File: src/rtl/clk_gate_seq.sv
// Clock-gate sequencer: turns per-channel clock enables on/off one at a time,
// holding off further changes for a settle window and acknowledging when stable.
module clk_gate_seq #(
  parameter int                NUM_CH   = 4,
  parameter int                SETTLE   = 8,
  parameter logic [NUM_CH-1:0] AON_MASK = {NUM_CH{1'b0}}
) (
  input  logic              clkin,
  input  logic              rst,
  input  logic [NUM_CH-1:0] req,
  output logic [NUM_CH-1:0] ce,
  output logic [NUM_CH-1:0] ack,
  output logic              busy
);

  localparam int CW = $clog2(SETTLE + 1);
  localparam int IW = (NUM_CH > 1) ? $clog2(NUM_CH) : 1;

  typedef enum logic {
    ST_IDLE,
    ST_SETTLE
  } state_t;

  state_t            state_q, state_n;
  logic [CW-1:0]     cnt_q, cnt_n;
  logic [IW-1:0]     cur_q, cur_n;
  logic [NUM_CH-1:0] ce_q, ce_n;
  logic [NUM_CH-1:0] ack_q, ack_n;
  logic              busy_q, busy_n;
  logic [NUM_CH-1:0] req_eff;
  logic [NUM_CH-1:0] diff;
  logic [IW-1:0]     k;

  assign req_eff = req | AON_MASK;

  always_comb begin
    state_n = state_q;
    cnt_n   = cnt_q;
    cur_n   = cur_q;
    ce_n    = ce_q;
    ack_n   = ack_q;
    busy_n  = busy_q;
    diff    = req_eff ^ ce_q;
    k       = '0;
    // Scan downward so the lowest differing channel wins
    for (int i = NUM_CH - 1; i >= 0; i--) begin
      if (diff[i]) k = IW'(i);
    end
    unique case (state_q)
      ST_IDLE: begin
        if (|diff) begin
          ce_n[k] = ~ce_q[k];
          if (ce_q[k]) ack_n[k] = 1'b0;
          cur_n   = k;
          cnt_n   = CW'(SETTLE);
          state_n = ST_SETTLE;
          busy_n  = 1'b1;
        end
      end
      ST_SETTLE: begin
        if (cnt_q != '0) begin
          cnt_n = cnt_q - CW'(1);
        end else begin
          state_n       = ST_IDLE;
          busy_n        = 1'b0;
          ack_n[cur_q]  = ce_q[cur_q];
        end
      end
      default: state_n = ST_IDLE;
    endcase
  end

  always_ff @(posedge clkin) begin
    if (rst) begin
      state_q <= ST_IDLE;
      cnt_q   <= '0;
      cur_q   <= '0;
      ce_q    <= '0;
      ack_q   <= '0;
      busy_q  <= 1'b0;
    end else begin
      state_q <= state_n;
      cnt_q   <= cnt_n;
      cur_q   <= cur_n;
      ce_q    <= ce_n;
      ack_q   <= ack_n;
      busy_q  <= busy_n;
    end
  end

  assign ce   = ce_q;
  assign ack  = ack_q;
  assign busy = busy_q;

endmodule

File: config.mk
export PLATFORM = asap7
export DESIGN_NAME = clk_gate_seq
export DESIGN_NICKNAME = d
export VERILOG_FILES = /design/src/rtl/clk_gate_seq.sv
export SDC_FILE = /design/constraint.sdc
export NUM_CORES = 1
export LEC_CHECK = 0
export BUFFER_PORTS_ARGS = -buffer_cell BUFx2_ASAP7_75t_R
export CORE_MARGIN = 1
export CORE_UTILIZATION = 55
export CORNER = BC
export CTS_CLUSTER_DIAMETER = 50
export DETAILED_ROUTE_END_ITERATION = 6
export PLACE_DENSITY = 0.78
export SLEW_MARGIN = 10
export SYNTH_ARGS = -nofsm -noshare
export SYNTH_HDL_FRONTEND = slang
export SYNTH_SLANG_ARGS = --single-unit
File: constraint.sdc
# times in ps, capacitances in fF
create_clock -name clkin -period 420 [get_ports clkin]
set_input_delay 42 -clock clkin [delete_from_list [all_inputs] [get_ports clkin]]
set_output_delay 42 -clock clkin [all_outputs]
set_load 2 [all_outputs]
==> qor.csv <==
metric;value;unit
max_stage_delay;86;ps
cts-root-buf;BUFx2;
die_h;7.409;µm
synth_comb_area_leader;compound AO/OA/AOI/OAI gates;
max_freq;4489;MHz
final_nets;148;
clock_latency;33;ps
num_rows;19;
regArea;4.666;µm²
ys_types;31;
initial_core_util;58.69;%
vias;1125;
rsz0062_at_grt;no;
die_w;7.409;µm
wl_per_cell;1.475;µm
multi_input_area;9.769;µm²
via_per_inst;6.285;
maxCapViolCount;0;
syn_nets;136;
dp_hpwl;208;µm
synth.avg_cell_area;0.1238;µm²
globalRouteTotalUtil;6.442;%
ios;15;
utilization;64.38;%
io_buffers;14;
setup-violations-final;0;
finalNonFillerCells;179;
powerDensity;10150;mW/mm²
ir_drop;3.661;mV
seq_area_frac_synth;28.99;%
cts_hold_buf;0;
hold_violations;0;
critPathKind;reg -> reg;
cp_slowest_cell;DFFHQNx1;
synth-main-ff-cell;DFFHQNx1;
cts-buffers-inserted;3;
cp_max_fo;19;
ant_nets;0;
ys_ff_latch;16;
synthArstFlopShare;0;%
grt_max_degree;20;
clkTransAtPathRegs;23;ps
slew_headroom;65.70;%
drt_wl_total;264;µm
hold_path_class;in -> reg;
power;0.1792;mW
synthSimpleGateAreaFrac;24.46;%
synth_warnings;1;
syn_area;16.10;µm²
tightest_slew;109.8;ps
ctsResizeCount;0;
drtIter0Drc;52;
synthAdderAreaFrac;1.630;%
grt_pass1_vias;1076;
tritoncts;done;
required;448;ps
holdWs;22.21;ps
area_growth;9.694;%
yosys.area.top_type;DFFHQNx1;
worstPathArrival;251;ps
htreeDepth;1;
synth-compound-area-share;28.53;%
tns;0;ps
syn_inst;130;
nFillCells;147;
start_kind;register;
synth_xor_area_share;6.069;%
num_antenna_cells;0;
clockBufferDepth;2;
post-cts-setup-buffers;0;
core_region_area;27.43;µm²
dr.pass1.iters;2;
maxSlewViolCount;0;
place.gp.congestion;0.4792;
endpoint_kind;register;
drc;0;
fin_worst_skew;2.947;ps
dp_cells;175;
fin_crit;222.7;ps
synth_commonest_cells;DFFHQNx1, INVx1, AO21x1;
path_cells;INVx2 > AO21x2 > AO211x2 > NAND3x1 > OA211x2;
overflow;0;
die-area;54.89;µm²
drive_above_1_share;37.59;%
status;finished, final reports clean;
cts.sinks;16;
fin_crit_sh;53.04;%
leakagePower;10.83;nW
synth_area_leaders;DFFHQNx1, AO21x1, OA21x2, NAND2x1, AND2x2;
grt_pass1_wl;445;µm
yosys.area.top_type_share;28.99;%
==> worst max-delay path, delay by kind of cell, from the launching register on <==
| family | cells | cell delay (ps) |
|---|---|---|
| compound gates | 3 | 84 |
| buf+inv | 1 | 31 |
| flops | 1 | 86 |
| simple gates | 1 | 15 |
==> where the power goes <==
group	total, mW	internal, mW	switching (mW)	leakage [nW]
Combinational	0.0669	0.0339	0.0330	8.02
Clock	0.0349	0.0154	0.0195	0.217
Sequential	0.0773	0.0669	0.0104	2.59
Total	0.179	0.116	0.0629	10.8
==> sequential cells by signal, summed over array words and instances (netlist names) <==
name     cells
ack          4
ce           4
cnt_q        4
cur_q        2
busy         1
state_q      1
==> layer usage <==
metal	routed length (µm)	track usage, %	up-vias
M3	127	12.81	65
M7	0	0	-
M5	6	1.631	0
M1	-	-	462
M2	101	14.47	587
M6	0	0	0
M4	29	2.554	11
==> metrics by stage <==
stage / setup WS [ps] / instance area (µm²)
after CTS: 197.8 / 17.66
after global routing: 191.2 / 17.66
after global placement: 198.7 / 17.32
final: 197.3 / 17.66
after floorplan: 218.1 / 16.10
after detailed placement: 194.2 / 17.32
==> path summary, 6_finish.rpt <==
check / cells after the start / endpoint / slack [ps] / startpoint
worst min register to register: 1 / busy / 41 / busy
worst max register to register: 5 / ack[0] / 197 / state_q
worst min-delay path: 2 / cnt_q[1] / 22 / rst
worst max-delay path: 5 / ack[0] / 197 / state_q
==> area by class of cell <==
cell class	instances	area share, %
clock buffer	4	1.899
tap	38	6.276
multi-input combinational	90	55.33
timing repair buffer	14	5.780
inverter	17	4.294
sequential	16	26.42
==> cells in the final DEF, fill, tap and decap left out, drive strengths merged <==
| master | synthesis | routed |
|---|---|---|
| AND2 | 11 | 11 |
| AND3 | 8 | 8 |
| AND4 | 2 | 2 |
| AO21 | 14 | 14 |
| AO211 | 1 | 1 |
| AO221 | 1 | 1 |
| AO32 | 1 | 1 |
| AOI21 | 4 | 4 |
| AOI211 | 3 | 3 |
| AOI22 | 1 | 1 |
| AOI221 | 1 | 1 |
| BUF | 7 | 18 |
| DFFHQN | 16 | 16 |
| INV | 17 | 17 |
| MAJ | 2 | 2 |
| NAND2 | 10 | 10 |
| NAND3 | 1 | 1 |
| NOR2 | 4 | 4 |
| OA21 | 9 | 9 |
| OA211 | 3 | 3 |
| OAI21 | 2 | 2 |
| OR3 | 4 | 4 |
| OR4 | 2 | 2 |
| XNOR2 | 2 | 2 |
| XOR2 | 4 | 4 |
==> logic make-up after synthesis <==
| group | count (synthesis) |
|---|---|
| XOR/XNOR | 6 |
| adder cells (fa/ha/maj) | 2 |
| flip-flops | 16 |
| buffers and inverters | 24 |
| AND/OR/NAND/NOR | 42 |
| AO/OA/AOI/OAI | 40 |
(Power assumes the default switching activity.)
